[config.mk]
export PLATFORM = asap7
export DESIGN_NAME = if_id_stall_reg_flat
export DESIGN_NICKNAME = d
export VERILOG_FILES = /design/src/rtl/if_id_stall_reg_if.sv /design/src/rtl/if_id_stall_reg.sv /design/src/flat_wrapper.sv
export SDC_FILE = /design/constraint.sdc
export NUM_CORES = 1
export LEC_CHECK = 0
export BUFFER_PORTS_ARGS = -buffer_cell BUFx3_ASAP7_75t_R
export CORE_AREA = 1 1 13.8 14
export CORNER = BC
export CTS_CLUSTER_DIAMETER = 30
export DETAILED_ROUTE_END_ITERATION = 12
export DIE_AREA = 0 0 14.8 15
export GPL_ROUTABILITY_DRIVEN = 1
export PLACE_DENSITY_LB_ADDON = 0.15
export SLEW_MARGIN = 5
export SYNTH_ARGS = -nofsm -noshare
export SYNTH_HDL_FRONTEND = slang
export SYNTH_SLANG_ARGS = --single-unit
[constraint.sdc]
# times in ps, capacitances in fF
create_clock -name clk_i -period 477 [get_ports clk_i]
set_input_delay 23.85 -clock clk_i [delete_from_list [all_inputs] [get_ports clk_i]]
set_output_delay 23.85 -clock clk_i [all_outputs]
set_load 3 [all_outputs]
[src/rtl/if_id_stall_reg_if.sv]
// Handshake and data bundle between the fetch stage, hazard unit and the IF/ID stall register.
// master drives the control/fetch inputs; slave is the pipeline register itself.
interface if_id_stall_reg_if;
  logic        start_i;
  logic        pc_hold_i;
  logic        ifid_hold_i;
  logic        flush_i;
  logic [31:0] pc_next_i;
  logic [31:0] inst_i;
  logic [31:0] pc_o;
  logic [31:0] ifid_pc_o;
  logic [31:0] ifid_inst_o;
  logic        ifid_valid_o;
  logic [15:0] stall_cnt_o;
  logic        running_o;

  modport master (
    output start_i, pc_hold_i, ifid_hold_i, flush_i, pc_next_i, inst_i,
    input  pc_o, ifid_pc_o, ifid_inst_o, ifid_valid_o, stall_cnt_o, running_o
  );

  modport slave (
    input  start_i, pc_hold_i, ifid_hold_i, flush_i, pc_next_i, inst_i,
    output pc_o, ifid_pc_o, ifid_inst_o, ifid_valid_o, stall_cnt_o, running_o
  );
endinterface

[src/rtl/if_id_stall_reg.sv]
// Fetch PC register plus IF/ID pipeline register with independent PC/IF-ID holds,
// branch flush and a saturating stall-cycle counter.
module if_id_stall_reg (
  input  logic             clk_i,
  input  logic             rst_i,
  if_id_stall_reg_if.slave bus
);

  typedef enum logic [0:0] {
    IDLE = 1'b0,
    RUN  = 1'b1
  } state_t;

  state_t      state_r;
  logic [31:0] pc_r;
  logic [31:0] ifid_pc_r;
  logic [31:0] ifid_inst_r;
  logic        ifid_valid_r;
  logic [15:0] stall_cnt_r;

  // Link address of the fetched instruction; wraps modulo 2^32 by design.
  function automatic logic [31:0] pc_plus4(input logic [31:0] pc);
    return pc + 32'd4;
  endfunction

  // Saturating increment so a long stall never wraps the counter back to zero.
  function automatic logic [15:0] sat_inc16(input logic [15:0] cnt);
    if (cnt == 16'hFFFF) begin
      return cnt;
    end else begin
      return cnt + 16'd1;
    end
  endfunction

  // Sequencer, PC register, IF/ID register and stall counter.
  always_ff @(posedge clk_i or posedge rst_i) begin
    if (rst_i) begin
      state_r      <= IDLE;
      pc_r         <= 32'h0000_0000;
      ifid_pc_r    <= 32'h0000_0000;
      ifid_inst_r  <= 32'h0000_0000;
      ifid_valid_r <= 1'b0;
      stall_cnt_r  <= 16'h0000;
    end else begin
      case (state_r)
        IDLE: begin
          // Bubble the IF/ID stage while waiting; PC stays at the reset vector.
          ifid_pc_r    <= 32'h0000_0000;
          ifid_inst_r  <= 32'h0000_0000;
          ifid_valid_r <= 1'b0;
          if (bus.start_i) begin
            state_r <= RUN;
          end else begin
            state_r <= IDLE;
          end
        end
        RUN: begin
          // Flush overrides both holds: the redirect target must be taken now.
          if (bus.flush_i) begin
            pc_r <= bus.pc_next_i;
          end else if (bus.pc_hold_i) begin
            pc_r <= pc_r;
          end else begin
            pc_r <= bus.pc_next_i;
          end

          if (bus.flush_i) begin
            ifid_inst_r  <= 32'h0000_0000;
            ifid_valid_r <= 1'b0;
            ifid_pc_r    <= pc_plus4(pc_r);
          end else if (bus.ifid_hold_i) begin
            ifid_inst_r  <= ifid_inst_r;
            ifid_valid_r <= ifid_valid_r;
            ifid_pc_r    <= ifid_pc_r;
          end else begin
            ifid_inst_r  <= bus.inst_i;
            ifid_valid_r <= 1'b1;
            ifid_pc_r    <= pc_plus4(pc_r);
          end

          if (bus.ifid_hold_i && !bus.flush_i) begin
            stall_cnt_r <= sat_inc16(stall_cnt_r);
          end else begin
            stall_cnt_r <= stall_cnt_r;
          end
        end
        default: begin
          state_r <= IDLE;
        end
      endcase
    end
  end

  assign bus.pc_o         = pc_r;
  assign bus.ifid_pc_o    = ifid_pc_r;
  assign bus.ifid_inst_o  = ifid_inst_r;
  assign bus.ifid_valid_o = ifid_valid_r;
  assign bus.stall_cnt_o  = stall_cnt_r;
  assign bus.running_o    = (state_r == RUN);

endmodule

[src/flat_wrapper.sv]
// flat-port wrapper written by rule: the top's interface ports become plain ports
module if_id_stall_reg_flat 
  (clk_i, rst_i, bus_start_i, bus_pc_hold_i, bus_ifid_hold_i, bus_flush_i, bus_pc_next_i, bus_inst_i, bus_pc_o, bus_ifid_pc_o, bus_ifid_inst_o, bus_ifid_valid_o, bus_stall_cnt_o, bus_running_o);
  if_id_stall_reg_if bus_i ();
  input  logic clk_i;
  input  logic rst_i;
  input wire logic [$bits(bus_i.start_i)-1:0] bus_start_i;
  input wire logic [$bits(bus_i.pc_hold_i)-1:0] bus_pc_hold_i;
  input wire logic [$bits(bus_i.ifid_hold_i)-1:0] bus_ifid_hold_i;
  input wire logic [$bits(bus_i.flush_i)-1:0] bus_flush_i;
  input wire logic [$bits(bus_i.pc_next_i)-1:0] bus_pc_next_i;
  input wire logic [$bits(bus_i.inst_i)-1:0] bus_inst_i;
  output wire logic [$bits(bus_i.pc_o)-1:0] bus_pc_o;
  output wire logic [$bits(bus_i.ifid_pc_o)-1:0] bus_ifid_pc_o;
  output wire logic [$bits(bus_i.ifid_inst_o)-1:0] bus_ifid_inst_o;
  output wire logic [$bits(bus_i.ifid_valid_o)-1:0] bus_ifid_valid_o;
  output wire logic [$bits(bus_i.stall_cnt_o)-1:0] bus_stall_cnt_o;
  output wire logic [$bits(bus_i.running_o)-1:0] bus_running_o;
  assign bus_i.start_i = bus_start_i;
  assign bus_i.pc_hold_i = bus_pc_hold_i;
  assign bus_i.ifid_hold_i = bus_ifid_hold_i;
  assign bus_i.flush_i = bus_flush_i;
  assign bus_i.pc_next_i = bus_pc_next_i;
  assign bus_i.inst_i = bus_inst_i;
  assign bus_pc_o = bus_i.pc_o;
  assign bus_ifid_pc_o = bus_i.ifid_pc_o;
  assign bus_ifid_inst_o = bus_i.ifid_inst_o;
  assign bus_ifid_valid_o = bus_i.ifid_valid_o;
  assign bus_stall_cnt_o = bus_i.stall_cnt_o;
  assign bus_running_o = bus_i.running_o;
  if_id_stall_reg u_core (.clk_i(clk_i), .rst_i(rst_i), .bus(bus_i));
endmodule
[asap7_excerpts/config.mk]
# Some lines of asap7/config.mk
# A value set with ?= is a default, which the design's own settings replace.
export DONT_USE_CELLS          = *x1p*_ASAP7* *xp*_ASAP7*
export DONT_USE_CELLS          += SDF* ICG*
export MIN_ROUTING_LAYER       ?= M2
export MIN_CLK_ROUTING_LAYER   ?= M4
export MAX_ROUTING_LAYER       ?= M7
[asap7_excerpts/tech.lef]
# Some lines of asap7/lef/asap7_tech_1x_201209.lef
LAYER M2
  TYPE ROUTING ;
  DIRECTION HORIZONTAL ;
  WIDTH 0.018 ;
  PITCH 0.045 0.036 ;
END M2
LAYER M3
  TYPE ROUTING ;
  DIRECTION VERTICAL ;
  PITCH 0.036 ;
  WIDTH 0.018 ;
END M3
LAYER M4
  TYPE ROUTING ;
  DIRECTION HORIZONTAL ;
  PITCH 0.048 ;
  WIDTH 0.024 ;
END M4
LAYER M5
  TYPE ROUTING ;
  DIRECTION VERTICAL ;
  PITCH 0.048 ;
  WIDTH 0.024 ;
END M5
LAYER M6
  TYPE ROUTING ;
  DIRECTION HORIZONTAL ;
  PITCH 0.064 ;
  WIDTH 0.032 ;
END M6
LAYER M7
  TYPE ROUTING ;
  DIRECTION VERTICAL ;
  PITCH 0.064 ;
  WIDTH 0.032 ;
  TYPE ROUTING ;
  DIRECTION VERTICAL ;
END M7
# Some lines of asap7/lef/asap7sc7p5t_28_R_1x_220121a.lef
SITE asap7sc7p5t
  CLASS CORE ;
  SIZE 0.054 BY 0.270 ;
END asap7sc7p5t
[asap7_excerpts/setRC.tcl]
# Some lines of asap7/setRC.tcl
# kohm/um and fF/um, for estimates until the routed wires are extracted.
set_layer_rc -layer M2 -resistance 4.62311E-02 -capacitance 1.84542E-01
set_layer_rc -layer M3 -resistance 3.63251E-02 -capacitance 1.53955E-01
set_layer_rc -layer M4 -resistance 2.03083E-02 -capacitance 1.89434E-01
set_layer_rc -layer M5 -resistance 1.93005E-02 -capacitance 1.71593E-01
set_layer_rc -layer M6 -resistance 1.18619E-02 -capacitance 1.76146E-01
set_layer_rc -layer M7 -resistance 1.25311E-02 -capacitance 1.47030E-01
set_wire_rc -signal -resistance 3.23151E-02 -capacitance 1.73323E-01
set_wire_rc -clock -resistance 5.13971E-02 -capacitance 1.44549E-01
[asap7_excerpts/cells.lib]
/* An excerpt, not the whole library; the values are those that the flow read. It holds, for a
   selection of cell families, the type with the most total area after synthesis of the first run.
   Some cells of the worst setup path after synthesis of the first run are included. Delay tables
   are given for some arcs of that path, cut to the rows and columns near its slews and loads. All
   files have the units and conditions of the first. Everything else is left out. */
/* asap7/lib/NLDM/asap7sc7p5t_AO_RVT_FF_nldm_211120.lib.gz */
library (asap7sc7p5t_AO_RVT_FF_nldm_211120) {
  delay_model : table_lookup;
  capacitive_load_unit (1,ff);
  leakage_power_unit : "1pW";
  time_unit : "1ps";
  voltage_unit : "1V";
  nom_temperature : 0;
  nom_voltage : 0.77;
  operating_conditions (PVT_0P77V_0C) {
    process : 1;
    temperature : 0;
    voltage : 0.77;
  }
  lu_table_template (delay_template_7x7_x1) {
    variable_1 : input_net_transition;
    variable_2 : total_output_net_capacitance;
  }
  cell (AO22x1_ASAP7_75t_R) {
    area : 0.13122;
    leakage_power () {
      value : 71.8776;
    }
    pin (Y) {
      direction : output;
      function : "(A1 * A2) + (B1 * B2)";
    }
    pin (A1) {
      direction : input;
      capacitance : 0.415121;
    }
    pin (A2) {
      direction : input;
      capacitance : 0.451093;
    }
    pin (B1) {
      direction : input;
      capacitance : 0.439486;
    }
    pin (B2) {
      direction : input;
      capacitance : 0.466129;
    }
  }
  cell (AO31x2_ASAP7_75t_R) {
    area : 0.23328;
    pin (Y) {
      direction : output;
      function : "(A1 * A2 * A3) + (B)";
      timing () {
        related_pin : "A1";
        timing_sense : positive_unate;
        timing_type : combinational;
        cell_rise (delay_template_7x7_x1) {
          index_1 ("40, 80");
          index_2 ("1.44, 2.88");
          values ( \
            "22.7915, 25.3844", \
            "27.7916, 30.3608" \
          );
        }
      }
    }
    pin (A1) {
      direction : input;
      capacitance : 1.23661;
    }
    pin (A2) {
      direction : input;
      capacitance : 1.15767;
    }
    pin (A3) {
      direction : input;
      capacitance : 1.1476;
    }
    pin (B) {
      direction : input;
      capacitance : 0.995971;
    }
  }
}
/* asap7/lib/NLDM/asap7sc7p5t_INVBUF_RVT_FF_nldm_220122.lib.gz */
library (asap7sc7p5t_INVBUF_RVT_FF_nldm_211120) {
  lu_table_template (delay_template_7x7_x1) {
    variable_1 : input_net_transition;
    variable_2 : total_output_net_capacitance;
  }
  cell (BUFx6f_ASAP7_75t_R) {
    area : 0.1458;
    pin (Y) {
      direction : output;
      function : "A";
      timing () {
        related_pin : "A";
        timing_sense : positive_unate;
        timing_type : combinational;
        cell_fall (delay_template_7x7_x1) {
          index_1 ("20, 40, 80");
          index_2 ("5.76, 11.52");
          values ( \
            "18.0847, 20.795", \
            "22.59, 25.426", \
            "28.9333, 31.9833" \
          );
        }
      }
    }
    pin (A) {
      direction : input;
      capacitance : 1.33316;
    }
  }
  cell (INVx1_ASAP7_75t_R) {
    area : 0.04374;
    leakage_power () {
      value : 32.6162;
    }
    pin (Y) {
      direction : output;
      function : "!A";
    }
    pin (A) {
      direction : input;
      capacitance : 0.683716;
    }
  }
}
/* asap7/lib/NLDM/asap7sc7p5t_OA_RVT_FF_nldm_211120.lib.gz */
library (asap7sc7p5t_OA_RVT_FF_nldm_211120) {
  cell (OA21x2_ASAP7_75t_R) {
    area : 0.10206;
    leakage_power () {
      value : 118.393;
    }
    pin (Y) {
      direction : output;
      function : "(A1 * B) + (A2 * B)";
    }
    pin (A1) {
      direction : input;
      capacitance : 0.618357;
    }
    pin (A2) {
      direction : input;
      capacitance : 0.64849;
    }
    pin (B) {
      direction : input;
      capacitance : 0.636321;
    }
  }
}
/* asap7/lib/NLDM/asap7sc7p5t_SIMPLE_RVT_FF_nldm_211120.lib.gz */
library (asap7sc7p5t_SIMPLE_RVT_FF_nldm_250407) {
  lu_table_template (delay_template_7x7) {
    variable_1 : input_net_transition;
    variable_2 : total_output_net_capacitance;
  }
  cell (OR5x1_ASAP7_75t_R) {
    area : 0.11664;
    pin (Y) {
      direction : output;
      function : "(A) + (B) + (C) + (D) + (E)";
      timing () {
        related_pin : "A";
        timing_sense : positive_unate;
        timing_type : combinational;
        cell_fall (delay_template_7x7) {
          index_1 ("10, 20, 40, 80");
          index_2 ("2.88, 5.76, 11.52");
          values ( \
            "34.1527, 42.6577, 57.3906", \
            "36.6507, 45.1517, 59.8698", \
            "41.723, 50.2192, 64.9971", \
            "49.1674, 57.8134, 72.8704" \
          );
        }
      }
    }
    pin (A) {
      direction : input;
      capacitance : 0.56734;
    }
    pin (B) {
      direction : input;
      capacitance : 0.522478;
    }
    pin (C) {
      direction : input;
      capacitance : 0.520474;
    }
    pin (D) {
      direction : input;
      capacitance : 0.52088;
    }
    pin (E) {
      direction : input;
      capacitance : 0.561649;
    }
  }
}
/* asap7/lib/NLDM/asap7sc7p5t_SEQ_RVT_FF_nldm_220123.lib */
library (asap7sc7p5t_SEQ_RVT_FF_nldm_220123) {
  lu_table_template (delay_template_7x7) {
    variable_1 : input_net_transition;
    variable_2 : total_output_net_capacitance;
  }
  cell (DFFASRHQNx1_ASAP7_75t_R) {
    area : 0.37908;
    leakage_power () {
      value : 190.671;
    }
    pin (QN) {
      direction : output;
      function : "IQN";
      timing () {
        related_pin : "CLK";
        timing_sense : non_unate;
        timing_type : rising_edge;
        cell_fall (delay_template_7x7) {
          index_1 ("5, 10");
          index_2 ("2.88, 5.76, 11.52");
          values ( \
            "46.7566, 56.3899, 71.9257", \
            "48.2945, 57.9249, 73.4601" \
          );
        }
      }
    }
    pin (CLK) {
      direction : input;
      capacitance : 0.503152;
    }
    pin (D) {
      direction : input;
      capacitance : 0.623429;
    }
    pin (RESETN) {
      direction : input;
      capacitance : 0.802909;
    }
    pin (SETN) {
      direction : input;
      capacitance : 1.16446;
    }
    ff (IQN,IQNN) {
      clear : "!SETN";
      clocked_on : "CLK";
      next_state : "!D";
      preset : "!RESETN";
    }
  }
}
# == Word level (Yosys, flattened, before mapping) ==
# Index checks and enable logic that the tools add are counted.
# op_classes
bitwise,2
eq_ne,3
muxes,13
n_reduce_logical,4
n_addsub,2
# ops
op,count
two-way mux 32 bit,6
case mux 32 bit (2 select lines),2
adder 32 x 3 -> 32 bit (second input constant),1
adder 16 x 1 -> 16 bit (second input constant),1
equality test 16 bit (second input constant),1
two-way mux 1 bit,4
!= test 3 bit (second input constant),1
AND reduction 3 bit,1
!= test 2 x 1 -> 1 bit (second input constant),1
NOT 1 bit,2
case mux 1 bit (2 select lines),1
AND reduction 2 bit,1
logical AND 1 bit,1
logical NOT 1 bit,1
# totals
wordCells,30
register_bits,114
input_bits,70

# == Longest topological paths before layout ==
# Gate-level depths: netlist of the first run.
# logic_depth
ltp_word,4
mapped_depth,6
mapped_depth_nobuf,4

# == Worst setup path before layout of the first run ==
# No wires, ideal clock.
# synth_timing
kind,reg-to-reg
start,register u_core.pc_r[2] (netlist: u_core.bus.pc_o[2])
end,register u_core.ifid_pc_r[25] (netlist: u_core.bus.ifid_pc_o[25])
slack_ps,284.6
path_buffers,1
arrival_ps,177.5
period_less_slack_ps,192.4
required_ps,462.1
setup_time_ps,14.9
stages_incl_launch_ff,6
path_cell_list,DFFASRHQNx1 OR5x1 BUFx6f NOR3x1 AO31x2 AO32x1
# synth_between
elab_chain_cells,4
# synth_lines
element,line_no,text
from (decl),if_id_stall_reg.sv:15,logic [31:0] pc_r;
from (signal assigned),if_id_stall_reg.sv:60,pc_r <= bus.pc_next_i;
from (signal assigned),if_id_stall_reg.sv:62,pc_r <= pc_r;
from (signal assigned),if_id_stall_reg.sv:64,pc_r <= bus.pc_next_i;
adder 32 x 3 -> 32 bit *,if_id_stall_reg.sv:23,return pc + 32'd4;
two-way mux 32 bit,if_id_stall_reg.sv:71,end else if (bus.ifid_hold_i) begin
two-way mux 32 bit *,if_id_stall_reg.sv:67,if (bus.flush_i) begin
case mux 32 bit (2 select lines) *,if_id_stall_reg.sv:45,case (state_r)
to (signal assigned),if_id_stall_reg.sv:70,ifid_pc_r <= pc_plus4(pc_r);
to (signal assigned),if_id_stall_reg.sv:74,ifid_pc_r <= ifid_pc_r;
to (signal assigned),if_id_stall_reg.sv:78,ifid_pc_r <= pc_plus4(pc_r);
to (decl),if_id_stall_reg.sv:16,logic [31:0] ifid_pc_r;
# Mark *: on every way between the ends. The rest lies on a longest branch, timed or not. The select of a mux whose other input is x is not followed.
# A chain may end at the register's enable or synchronous reset.

# == Worst setup path after layout of the first run ==
# layout_timing
start,register u_core.state_r (netlist: u_core.bus.running_o)
end,register u_core.pc_r[18] (netlist: u_core.bus.pc_o[18])
# layout_between
elab_chain_cells,1
# layout_lines
element,line_no,text
from (decl),if_id_stall_reg.sv:14,state_t state_r;
from (signal assigned),if_id_stall_reg.sv:38,state_r <= IDLE;
from (signal assigned),if_id_stall_reg.sv:52,state_r <= RUN;
from (signal assigned),if_id_stall_reg.sv:54,state_r <= IDLE;
AND reduction 2 bit (no source line),--,
# No other way between the ends.

# == Cells and area after synthesis of the first run, for the excerpt's cell types ==
# synth_cell_usage
lib_cell,count,total_area_um2
DFFASRHQNx1,114,43.215
INVx1,119,5.205
AO22x1,32,4.199
OA21x2,37,3.776
BUFx6f,4,0.583
OR5x1,5,0.583
AO31x2,2,0.467
other types (22),219,21.972
total,532,80.000

# == Slew, load and delay along the worst setup path after synthesis of the first run ==
# No wires, ideal clock.
# synth_path_start
kind,reg-to-reg
launch_clock_arrival_ps,0.0
# synth_arcs
lib_cell,pins,edges,in_slew_ps,load_fF,arc_delay_ps,t_out_ps
DFFASRHQNx1,CLK->QN,rise->fall,0.0,4.54,50.8,50.8
OR5x1,A->Y,fall->fall,34.7,3.17,41.2,92.0
BUFx6f,A->Y,fall->fall,24.2,7.62,19.9,111.9
NOR3x1,A->Y,fall->rise,10.4,7.47,26.0,137.9
AO31x2,A1->Y,rise->rise,50.0,0.52,22.4,160.3
AO32x1,A3->Y,rise->rise,7.7,0.62,17.2,177.5
# synth_capture
arrival_ps,177.5
required_ps,462.1
slack_ps,284.6

==> results of run 1 <==
[per-layer routing]
metal | part of all wire | vias up
M7 | 0 | -
M4 | 0.11 | 111
M5 | 0.041 | 0
M3 | 0.52 | 491
M2 | 0.33 | 3757
M6 | 0 | 0
M1 | - | 2629
[synth_stat cells, types with 2 or more instances]
cell type	n
NAND2x1	40
OR4x1	24
OR5x1	5
AO32x1	27
AO21x1	13
OAI21x1	18
AND2x2	5
AOI211x1	2
AND3x1	2
BUFx6f	4
NOR2x1	6
BUFx3	3
OA21x2	37
AO22x1	32
OR3x1	22
OR2x2	13
BUFx2	22
AO31x2	2
NOR3x1	2
XNOR2x2	13
INVx1	119
DFFASRHQNx1	114
[logic make-up after synthesis]
kind of cell	after synthesis
buf+inv	149
compound gates	132
simple gates	121
flops	114
xor+xnor	15
other cells	1
[cell type report]
cell class	instances	area, sq um
clock inverters	11	0.904
repair buffers	384	30.7
fillers	749	40.7
flip-flops and latches	114	43.2
tie cells	114	4.99
clock buffers	21	4.24
multi-input cells	268	29.0
inverters	119	5.22
well taps	94	2.74
[where the power goes]
part / internal [mW] / switching (mW) / leakage, nW
clock network: 0.262 / 0.164 / 4.70
registers: 0.344 / 0.0414 / 13.2
logic: 0.172 / 0.157 / 42.1
[worst register-to-register path, stage by stage (launching register included)]
cell and delay, ps:
DFFASRHQNx1 54, AO21x2 76, NAND2x1 74, OA21x2 20, BUFx2 14
[repair_timing]
item                                   4_1_cts  5_1_grt
hold buffers                               186       14
endpoints found under the hold margin       93       39
gates resized for setup                      0        0
[final timing paths]
| check | slack, ps | end | startpoint | cells past startpoint |
|---|---|---|---|---|
| min in group clk_i | 6 | u_core.bus.ifid_valid_o | bus_ifid_hold_i | 4 |
| setup reg to reg | 224 | u_core.bus.pc_o[18] | u_core.bus.running_o | 4 |
| setup / recovery | 224 | u_core.bus.pc_o[18] | u_core.bus.running_o | 4 |
| max in group asynchronous | 396 | u_core.bus.ifid_inst_o[2] | rst_i | 5 |
| hold / removal | 1 | u_core.bus.ifid_inst_o[20] | rst_i | 5 |
| hold reg to reg | 39 | u_core.bus.ifid_pc_o[1] | u_core.bus.ifid_pc_o[1] | 1 |
[flip-flops by register name, indices dropped and copies added, names as in the netlist]
signal,flops
u_core.bus.ifid_pc_o,32
u_core.bus.ifid_valid_o,1
u_core.bus.running_o,1
u_core.bus.pc_o,32
u_core.bus.stall_cnt_o,16
u_core.bus.ifid_inst_o,32
[stage by stage]
| stage | utilization | total power, mW |
|---|---|---|
| 6_report | 0.748 | 1.14 |
| 5_1_grt | 0.748 | 1.17 |
| 4_1_cts | 0.742 | 1.14 |
| 3_5_place_dp | 0.626 | 0.677 |
| 3_3_place_gp | 0.626 | 0.673 |
| 2_1_floorplan | - | 0.576 |
==> impl_metrics.py, run 1 <==
metrics = {
    "cells_and_area": {
        "area_growth_syn_to_layout_pct": 51.3,
        "fin_area_sq_um": 121,
        "final_cell_mix": "BUFx2 (200), BUFx3 (183), INVx1 (118)",
        "num_antenna_cells": 0,
        "drive_gt1_frac": 0.475,
        "final_nets": 1088,
        "finish.cell_count_without_fillers": 1125,
        "mostFrequentLayoutCell": "BUFx2",
    },
    "timing": {
        "final.setup.worst_slack_ps": 224,
        "maxClockFrequency_mhz": 3960,
        "rsz0062_at_grt": "no",
        "totalNegativeSetupSlack_ps": 0,
        "fin_crit_ps": 253,
        "worst_clock_skew_ps": 3.76,
        "hold_slack_ps": 1.34,
        "worstMarginPinSlew_ps": 245,
        "report.final.setup_viol": 0,
        "finalMaxSlewViolations": 0,
        "relSlewSlack": 0.233,
        "timing.final.hold_violations": 0,
        "min_period_over_period": 0.530,
    },
    "setup_path": {
        "timing.critical_path.from_type": "flop",
        "cp.buffers_inverters": 1,
        "worstPathArrival_ps": 299,
        "endpoint_kind": "flop",
        "critPathTopFamily": "compound AO/OA/AOI/OAI gates",
        "timing.critical_path.cells": "AO21x2, NAND2x1, OA21x2, BUFx2",
        "cp_class": "flop to flop",
        "timing.critical_path.slowest_stage_cell": "AO21x2",
        "cp_max_fanout": 64,
        "critical-path-max-stage-delay_ps": 76,
        "worstPathRequired_ps": 523,
    },
    "global_route": {
        "grt_use_m4": 0.0443,
        "use_m3": 0.230,
        "grt_most_used_layer": "M2",
        "grt_pass1_wl_mm": 3.17,
        "gr-usage-m2": 0.233,
        "first_global_vias": 6628,
        "grt_util_all_layers": 0.111,
        "grt_max_degree": 115,
        "grt.overflow.total": 0,
    },
    "clock_network": {
        "cell_at_the_root_of_the_clock_tree": "BUFx4",
        "cts_num_sinks": 114,
        "cts_max_level": 4,
        "post-cts-setup-buffers": 0,
        "cts.path.max_buffers": 2,
        "tritoncts": "done",
        "clk_pin_slew_ps": 11,
        "number_of_buffers_created_by_cts": 17,
        "clock_latency_on_the_worst_skew_pair_ps": 62,
    },
    "pwr": {
        "cell_pwr_density_mw_per_mm2": 9410,
        "irDropWorstVdd_uv": 3360,
        "leakage_nw": 60.0,
    },
    "placed_design": {
        "io_buffer_count": 183,
        "place.detailed.instances": 893,
        "dp_worst_setup_slack_ps": 249,
        "placedInstanceArea_sq_um": 101,
        "place_congestion": 0.575,
        "dp_hpwl_mm": 1.30,
    },
    "synthesis": {
        "synthAdderAreaFrac": 0,
        "postSynthAreaPerCell_sq_um": 0.150,
        "synth.top_cells.by_area": "DFFASRHQNx1 (54%), INVx1 (6.5%), AO22x1 (5.2%)",
        "synthDistinctLibCells": 29,
        "post_synth_design_cell_area_sq_um": 80.0,
        "synth_compound_area_frac": 0.191,
        "synth_simple_gate_area_frac": 0.141,
        "syn-instance-count": 532,
        "synth_top_cell_area_share": 0.540,
        "post_synth_xor_area_fraction": 0.0303,
        "seq_area_frac_synth": 0.540,
        "largest_family_of_logic_cells_by_synthesized_area": "compound AO/OA/AOI/OAI gates",
        "synthArstFlopShare": 1.00,
        "dominantRegCellSynth": "DFFASRHQNx1",
        "synthDominantAreaCellType": "DFFASRHQNx1",
        "synth_warn": 1,
        "ys_seq_elements": 114,
    },
    "route": {
        "routed_vias_inst": 6.21,
        "vias": 6988,
        "ant_nets": 0,
        "wire_per_inst_um": 1.80,
        "drt-initial-drc-count": 170,
        "firstDrtPassIters": 5,
        "route.detailed.drc": 0,
        "m3_length_mm": 1.05,
        "dr_wl_m4_um": 229,
        "routed_wire_length_mm": 2.03,
        "m2_length_um": 661,
    },
    "floorplan": {
        "initial_core_utilization": 0.495,
        "die_y_um": 15,
        "rows": 47,
        "num_io_pins": 184,
        "core_area_sq_um": 162,
        "die_outline_area_sq_um": 222,
        "dieWidth_um": 14.8,
    },
    "hold_path": {
        "min-delay-path-class": "input pin to asynchronous set/reset pin",
    },
    "outcome": {
        "status": "completed",
    },
    "job": {
        "cap_viol_max_count": 0,
    },
}
Note: power is estimated with default switching activity, not from simulation.
==> inputs of run 2 (changes only) <==
--- a/config.mk
+++ b/config.mk
@@ -6,11 +6,11 @@
 export NUM_CORES = 1
 export LEC_CHECK = 0
 export BUFFER_PORTS_ARGS = -buffer_cell BUFx3_ASAP7_75t_R
-export CORE_AREA = 1 1 13.8 14
+export CORE_AREA = 1 1 14.1 14.3
 export CORNER = BC
 export CTS_CLUSTER_DIAMETER = 30
 export DETAILED_ROUTE_END_ITERATION = 12
-export DIE_AREA = 0 0 14.8 15
+export DIE_AREA = 0 0 15.1 15.3
 export GPL_ROUTABILITY_DRIVEN = 1
 export PLACE_DENSITY_LB_ADDON = 0.15
 export SLEW_MARGIN = 5
==> constraint.sdc (replaced) <==
# times in ps, capacitances in fF
create_clock -name clk_i -period 200 [get_ports clk_i]
set_input_delay 10 -clock clk_i [delete_from_list [all_inputs] [get_ports clk_i]]
set_output_delay 10 -clock clk_i [all_outputs]
set_load 3 [all_outputs]
==> run 2 against run 1 <==
  * Sequential share of layout area shrank 2.6 points
  * Routed wire length rose by 9.9%
  * Setup slack got worse by 220 ps
  * Sequential cell count did not move
  * Final cell count up 9.7%
  * Global-route usage down 0.21 points
  * Worst hold slack got worse by 0.76 ps
  * Maximum frequency rose by 30%
  * Critical path type unchanged
  * Largest power group unchanged
==> impl_metrics.py, run 2 (synthesis results as in run 1) <==
metrics = {
    "pwr": {
        "irDropWorstVdd_uv": 8170,
        "leakage_nw": 66.8,
        "cell_pwr_density_mw_per_mm2": 22400,
    },
    "global_route": {
        "grt.overflow.total": 0,
        "grt_util_all_layers": 0.109,
        "first_global_vias": 6758,
        "grt_pass1_wl_mm": 3.23,
        "grt_max_degree": 61,
    },
    "cells_and_area": {
        "final_nets": 1197,
        "num_antenna_cells": 0,
        "drive_gt1_frac": 0.525,
        "final_cell_mix": "BUFx2 (270), BUFx3 (221), INVx1 (118)",
        "fillerInstances": 740,
        "multi_input_comb_area_sq_um": 29.0,
        "fin_area_sq_um": 130,
        "seqCellArea_sq_um": 43.2,
        "area_growth_syn_to_layout_pct": 63.1,
        "mostFrequentLayoutCell": "BUFx2",
    },
    "placed_design": {
        "placedInstanceArea_sq_um": 105,
        "dp_hpwl_mm": 1.41,
        "place_congestion": 0.581,
        "io_buffer_count": 183,
    },
    "route": {
        "ant_nets": 0,
        "wire_per_inst_um": 1.81,
        "vias": 7458,
        "drt-initial-drc-count": 173,
        "routed_vias_inst": 6.04,
        "routed_wire_length_mm": 2.23,
        "firstDrtPassIters": 3,
        "route.detailed.drc": 0,
    },
    "setup_path": {
        "worst_r2r_startpoint": "u_core.bus.stall_cnt_o[8]",
        "worstPathArrival_ps": 240,
        "crit_end": "u_core.bus.stall_cnt_o[12]",
        "startpoint": "u_core.bus.stall_cnt_o[8]",
        "worstPathRequired_ps": 246,
        "endpoint_kind": "flop",
        "cp_class": "flop to flop",
        "worst_r2r_path_depth": 4,
        "timing.critical_path.from_type": "flop",
        "ff2ff_setup_slack_ps": 6,
        "cp_max_fanout": 5,
        "worst_flop_to_flop_path_endpoint": "u_core.bus.stall_cnt_o[12]",
    },
    "hold_path": {
        "worstHoldPathCells": 5,
        "min-delay-path-class": "input pin to flop",
    },
    "floorplan": {
        "dieWidth_um": 15.1,
        "core_area_sq_um": 169,
        "die_y_um": 15.3,
        "num_io_pins": 184,
        "die_outline_area_sq_um": 231,
        "initial_core_utilization": 0.472,
        "rows": 48,
    },
    "outcome": {
        "status": "completed",
    },
    "timing": {
        "worst_clock_skew_ps": 3.08,
        "hold_slack_ps": 0.582,
        "fin_crit_ps": 194,
        "min_period_over_period": 0.971,
        "maxClockFrequency_mhz": 5150,
        "relSlewSlack": 0.607,
        "timing.final.hold_violations": 0,
        "rsz0062_at_grt": "no",
        "finalMaxSlewViolations": 0,
        "worstMarginPinSlew_ps": 126,
        "report.final.setup_viol": 0,
        "totalNegativeSetupSlack_ps": 0,
    },
    "clock_network": {
        "number_of_buffers_created_by_cts": 17,
        "cts_num_sinks": 114,
        "ctsHoldBuffers": 195,
        "tritoncts": "done",
        "cts_max_level": 4,
        "cell_at_the_root_of_the_clock_tree": "BUFx4",
        "cts.path.max_buffers": 2,
        "cts_repair_resize_count": 0,
        "post-cts-setup-buffers": 0,
        "clock_latency_on_the_worst_skew_pair_ps": 60,
        "clk_pin_slew_ps": 10,
    },
    "job": {
        "cap_viol_max_count": 0,
    },
}
run 2: routing by layer:
| metal | GRT usage | vias up | wire (um) |
|---|---|---|---|
| M7 | 0 | - | 0 |
| M6 | 0 | 0 | 0 |
| M5 | 0.0382 | 0 | 93 |
| M4 | 0.0410 | 100 | 268 |
| M3 | 0.225 | 564 | 1150 |
| M2 | 0.229 | 3951 | 717 |
| M1 | - | 2843 | - |
run 2: power by group:
group,total [mW],switching [mW],internal (mW),leakage [nW]
logic,0.901,0.429,0.472,48.2
registers,0.887,0.0673,0.820,13.2
clock network,1.13,0.340,0.795,5.43
run 2: worst min-delay path by stage:
| stage | start | to | slack [ps] |
|---|---|---|---|
| floorplan | bus_inst_i[0] | u_core.bus.ifid_inst_o[0] | 12 |
| CTS | bus_ifid_hold_i | u_core.bus.ifid_pc_o[7] | -30 |
| global placement | bus_inst_i[27] | u_core.bus.ifid_inst_o[27] | 23 |
| finish | bus_flush_i | u_core.bus.ifid_valid_o | 0.6 |
| global route | bus_flush_i | u_core.bus.ifid_valid_o | -0.1 |
| detailed placement | bus_inst_i[21] | u_core.bus.ifid_inst_o[21] | 23 |
run 2: through the flow:
stage                     utilization  power, mW  worst slack [ps]  cells
after detailed placement        0.621       1.67              10.9    936
after global routing            0.770       3.01              2.29   1234
after global placement          0.621       1.66              14.1    936
final                           0.770       2.92              5.80   1234
after floorplan                     -       1.37              7.60    645
after CTS                       0.739       2.89              7.37   1161
run 2: critical path: stages, from the launching register on:
cell and delay (ps):
DFFASRHQNx1 49, OR4x1 34, OR3x1 31, OR5x1 41, XNOR2x2 23
run 2: final cells by class:
| cell class | instances | share of cell area |
|---|---|---|
| clock buffers | 30 | 0.0444 |
| inverters | 119 | 0.0400 |
| multi-input cells | 268 | 0.222 |
| flip-flops and latches | 114 | 0.331 |
| well taps | 96 | 0.0215 |
| tie cells | 114 | 0.0382 |
| repair buffers | 493 | 0.302 |
==> inputs of run 3 (changes only) <==
--- a/config.mk
+++ b/config.mk
@@ -5,12 +5,13 @@
 export SDC_FILE = /design/constraint.sdc
 export NUM_CORES = 1
 export LEC_CHECK = 0
+export ABC_AREA = 1
 export BUFFER_PORTS_ARGS = -buffer_cell BUFx3_ASAP7_75t_R
-export CORE_AREA = 1 1 14.1 14.3
+export CORE_AREA = 1 1 14.4 14.6
 export CORNER = BC
 export CTS_CLUSTER_DIAMETER = 30
 export DETAILED_ROUTE_END_ITERATION = 12
-export DIE_AREA = 0 0 15.1 15.3
+export DIE_AREA = 0 0 15.4 15.6
 export GPL_ROUTABILITY_DRIVEN = 1
 export PLACE_DENSITY_LB_ADDON = 0.15
 export SLEW_MARGIN = 5
==> run 3 against run 2 <==
  * The flow now finishes with violations (hold timing)
  * Total power increased by 3.3%
  * Setup slack improved by 0.36 ps
  * Critical endpoint is now u_core.bus.ifid_inst_o[5]
  * Synthesized cell count increased by 13%
  * First-iteration DRC count increased by 14%
  * Critical path depth increased by 1
  * Non-clock buffer count decreased by 10
  * Count of clock-buffer cells in the layout decreased by 5
  * Sequential share of layout area decreased by 1.3 points
  * Critical path type unchanged
  * Maximum frequency increased by 0.19%
  * Via count increased by 3.6%
==> impl_metrics.py, run 3 <==
metrics = {
    "synthesis": {
        "synthArstFlopShare": 1.00,
        "synth_top_cell_area_share": 0.504,
        "synthDistinctLibCells": 28,
        "syn-instance-count": 601,
        "seq_area_frac_synth": 0.504,
        "synth.top_cells.by_area": "DFFASRHQNx1 (50%), NAND2x1 (9.7%), INVx1 (6.5%)",
        "synth_warn": 1,
        "post_synth_most_frequent_cells": "INVx1 (127), DFFASRHQNx1 (114), NAND2x1 (95)",
        "dominantRegCellSynth": "DFFASRHQNx1",
        "synth.most_common_cell": "INVx1",
        "post_synth_design_cell_area_sq_um": 85.8,
        "synthDominantAreaCellType": "DFFASRHQNx1",
        "postSynthAreaPerCell_sq_um": 0.143,
        "ys_seq_elements": 114,
    },
    "clock_network": {
        "cell_at_the_root_of_the_clock_tree": "BUFx4",
        "number_of_buffers_created_by_cts": 17,
        "clk_pin_slew_ps": 11,
        "cts_num_sinks": 114,
        "tritoncts": "done",
        "clock_latency_on_the_worst_skew_pair_ps": 63,
        "cts_max_level": 4,
        "cts.path.max_buffers": 2,
    },
    "setup_path": {
        "worstPathRequired_ps": 245,
        "timing.critical_path.from_type": "flop",
        "worst_r2r_path_depth": 5,
        "worst_r2r_startpoint": "u_core.bus.running_o",
        "startpoint": "u_core.bus.running_o",
        "worstPathArrival_ps": 239,
        "cp_max_fanout": 53,
        "cp_class": "flop to flop",
        "crit_end": "u_core.bus.ifid_inst_o[5]",
        "ff2ff_setup_slack_ps": 6,
        "worst_flop_to_flop_path_endpoint": "u_core.bus.ifid_inst_o[5]",
        "endpoint_kind": "flop",
    },
    "floorplan": {
        "initial_core_utilization": 0.476,
        "dieWidth_um": 15.4,
        "rows": 50,
        "die_outline_area_sq_um": 240,
        "num_io_pins": 184,
        "core_area_sq_um": 180,
        "die_y_um": 15.6,
    },
    "pwr": {
        "leakage_nw": 69.8,
        "internal-power_mw": 2.00,
        "net-switching-power_mw": 1.02,
        "irDropWorstVdd_uv": 9380,
        "power.share.combinational": 0.349,
        "p_clk_frac": 0.329,
        "cell_pwr_density_mw_per_mm2": 22300,
        "power.switching_fraction": 0.338,
        "sequentialPowerShare": 0.322,
        "total_power_mw": 3.02,
    },
    "global_route": {
        "gr-usage-m2": 0.237,
        "grt_max_degree": 81,
        "grt_most_used_layer": "M2",
        "grt_use_m4": 0.0372,
        "use_m3": 0.235,
        "grt.overflow.total": 0,
        "first_global_vias": 7111,
        "grt_util_all_layers": 0.111,
        "grt_pass1_wl_mm": 3.47,
    },
    "timing": {
        "fin_crit_ps": 194,
        "report.final.setup_viol": 0,
        "final.setup.worst_slack_ps": 6.16,
        "rsz0062_at_grt": "yes",
        "worst_clock_skew_ps": 5.07,
        "hold_slack_ps": -3.22,
        "finalMaxSlewViolations": 0,
        "relSlewSlack": 0.142,
        "worstMarginPinSlew_ps": 275,
        "totalNegativeSetupSlack_ps": 0,
        "maxClockFrequency_mhz": 5160,
        "min_period_over_period": 0.969,
        "timing.final.hold_violations": 2,
    },
    "cells_and_area": {
        "area_growth_syn_to_layout_pct": 58.1,
        "final_nets": 1264,
        "seqCellArea_sq_um": 43.2,
        "num_antenna_cells": 0,
        "final_cell_mix": "BUFx2 (274), BUFx3 (208), INVx1 (126)",
        "finalCoreUtilization": 0.753,
        "multi_input_comb_area_sq_um": 35.1,
        "drive_gt1_frac": 0.489,
        "fillerInstances": 793,
        "mostFrequentLayoutCell": "BUFx2",
    },
    "placed_design": {
        "place_congestion": 0.582,
        "dp_worst_setup_slack_ps": 5.56,
        "dp_hpwl_mm": 1.46,
        "io_buffer_count": 183,
    },
    "hold_path": {
        "min-delay-path-class": "input pin to asynchronous set/reset pin",
    },
    "route": {
        "drt-initial-drc-count": 198,
        "vias": 7726,
        "route.detailed.drc": 0,
        "routed_vias_inst": 5.91,
        "firstDrtPassIters": 3,
        "ant_nets": 0,
        "routed_wire_length_mm": 2.31,
        "wire_per_inst_um": 1.77,
    },
    "outcome": {
        "status": "complete, but fails checks",
        "violations": "hold timing",
    },
    "job": {
        "cap_viol_max_count": 0,
    },
}
==> run 3: cell count changes after synthesis, sizes merged, moves of 12 or more <==
cell / previous run / this run
XNOR2: 14 / 0
OR4: 24 / 0
OR2: 13 / 1
AO32: 27 / 10
OR3: 23 / 0
NAND2: 40 / 101
NOR2: 6 / 56
==> run 3: power groups by stage <==
stage | combinational (mW) | sequential, mW | clock (mW)
after CTS | 1.01 | 0.973 | 1.00
after global placement | 0.898 | 0.983 | 0
after global routing | 1.10 | 0.978 | 1.03
after floorplan | 0.573 | 0.992 | 0
after detailed placement | 0.903 | 0.986 | 0
final | 1.05 | 0.973 | 0.994
==> run 3: critical path: stages (launching register included) <==
cell	delay, ps
DFFASRHQNx1	53
NOR2x2	12
AND2x4	17
BUFx4f	28
AO22x1	28
BUFx2	14
==> run 3: logic make-up after synthesis <==
family,synth area share
flops,0.504
xor+xnor,0.0192
simple gates,0.205
buf+inv,0.0877
other cells,0.000510
compound gates,0.184
==> run 3: final cells by class <==
cell class                      instances  share of cell area
Inverter                              130              0.0427
Tap cell                              100              0.0215
Tie cell                              114              0.0368
Sequential cell                       114               0.319
Clock inverter                          7             0.00409
Multi-Input combinational cell        334               0.259
Timing Repair Buffer                  483               0.285
Clock buffer                           25              0.0330
==> run 3: repair_timing <==
item	4_1_cts	5_1_grt
resized for setup	0	3
setup buffers	0	3
setup endpoints to repair	0	42
hold endpoints to repair	192	62
hold buffers	208	62
==> run 3: per-stage QoR <==
stage | area, sq um | std cells
6_report | 136 | 1307
5_1_grt | 136 | 1307
4_1_cts | 131 | 1242
3_5_place_dp | 111 | 1002
3_3_place_gp | 111 | 1002
2_1_floorplan | 90.7 | 714
==> run 3: worst min path at each step <==
| stage | from | slack (ps) | cells after the start | to |
|---|---|---|---|---|
| after floorplan | bus_inst_i[0] | 12 | 1 | u_core.bus.ifid_inst_o[0] |
| after global placement | bus_inst_i[19] | 23 | 2 | u_core.bus.ifid_inst_o[19] |
| after detailed placement | bus_inst_i[16] | 23 | 2 | u_core.bus.ifid_inst_o[16] |
| after CTS | bus_inst_i[17] | -6 | 5 | u_core.bus.ifid_inst_o[17] |
| after global routing | bus_pc_next_i[13] | 6 | 6 | u_core.bus.pc_o[13] |
| final | rst_i | -3 | 6 | u_core.bus.ifid_pc_o[22] |
==> run 3: per-layer routing <==
layer | routed length (um) | up-vias
M5 | 88 | 2
M4 | 224 | 105
M1 | - | 2945
M3 | 1210 | 549
M7 | 0 | -
M2 | 790 | 4125
M6 | 0 | 0
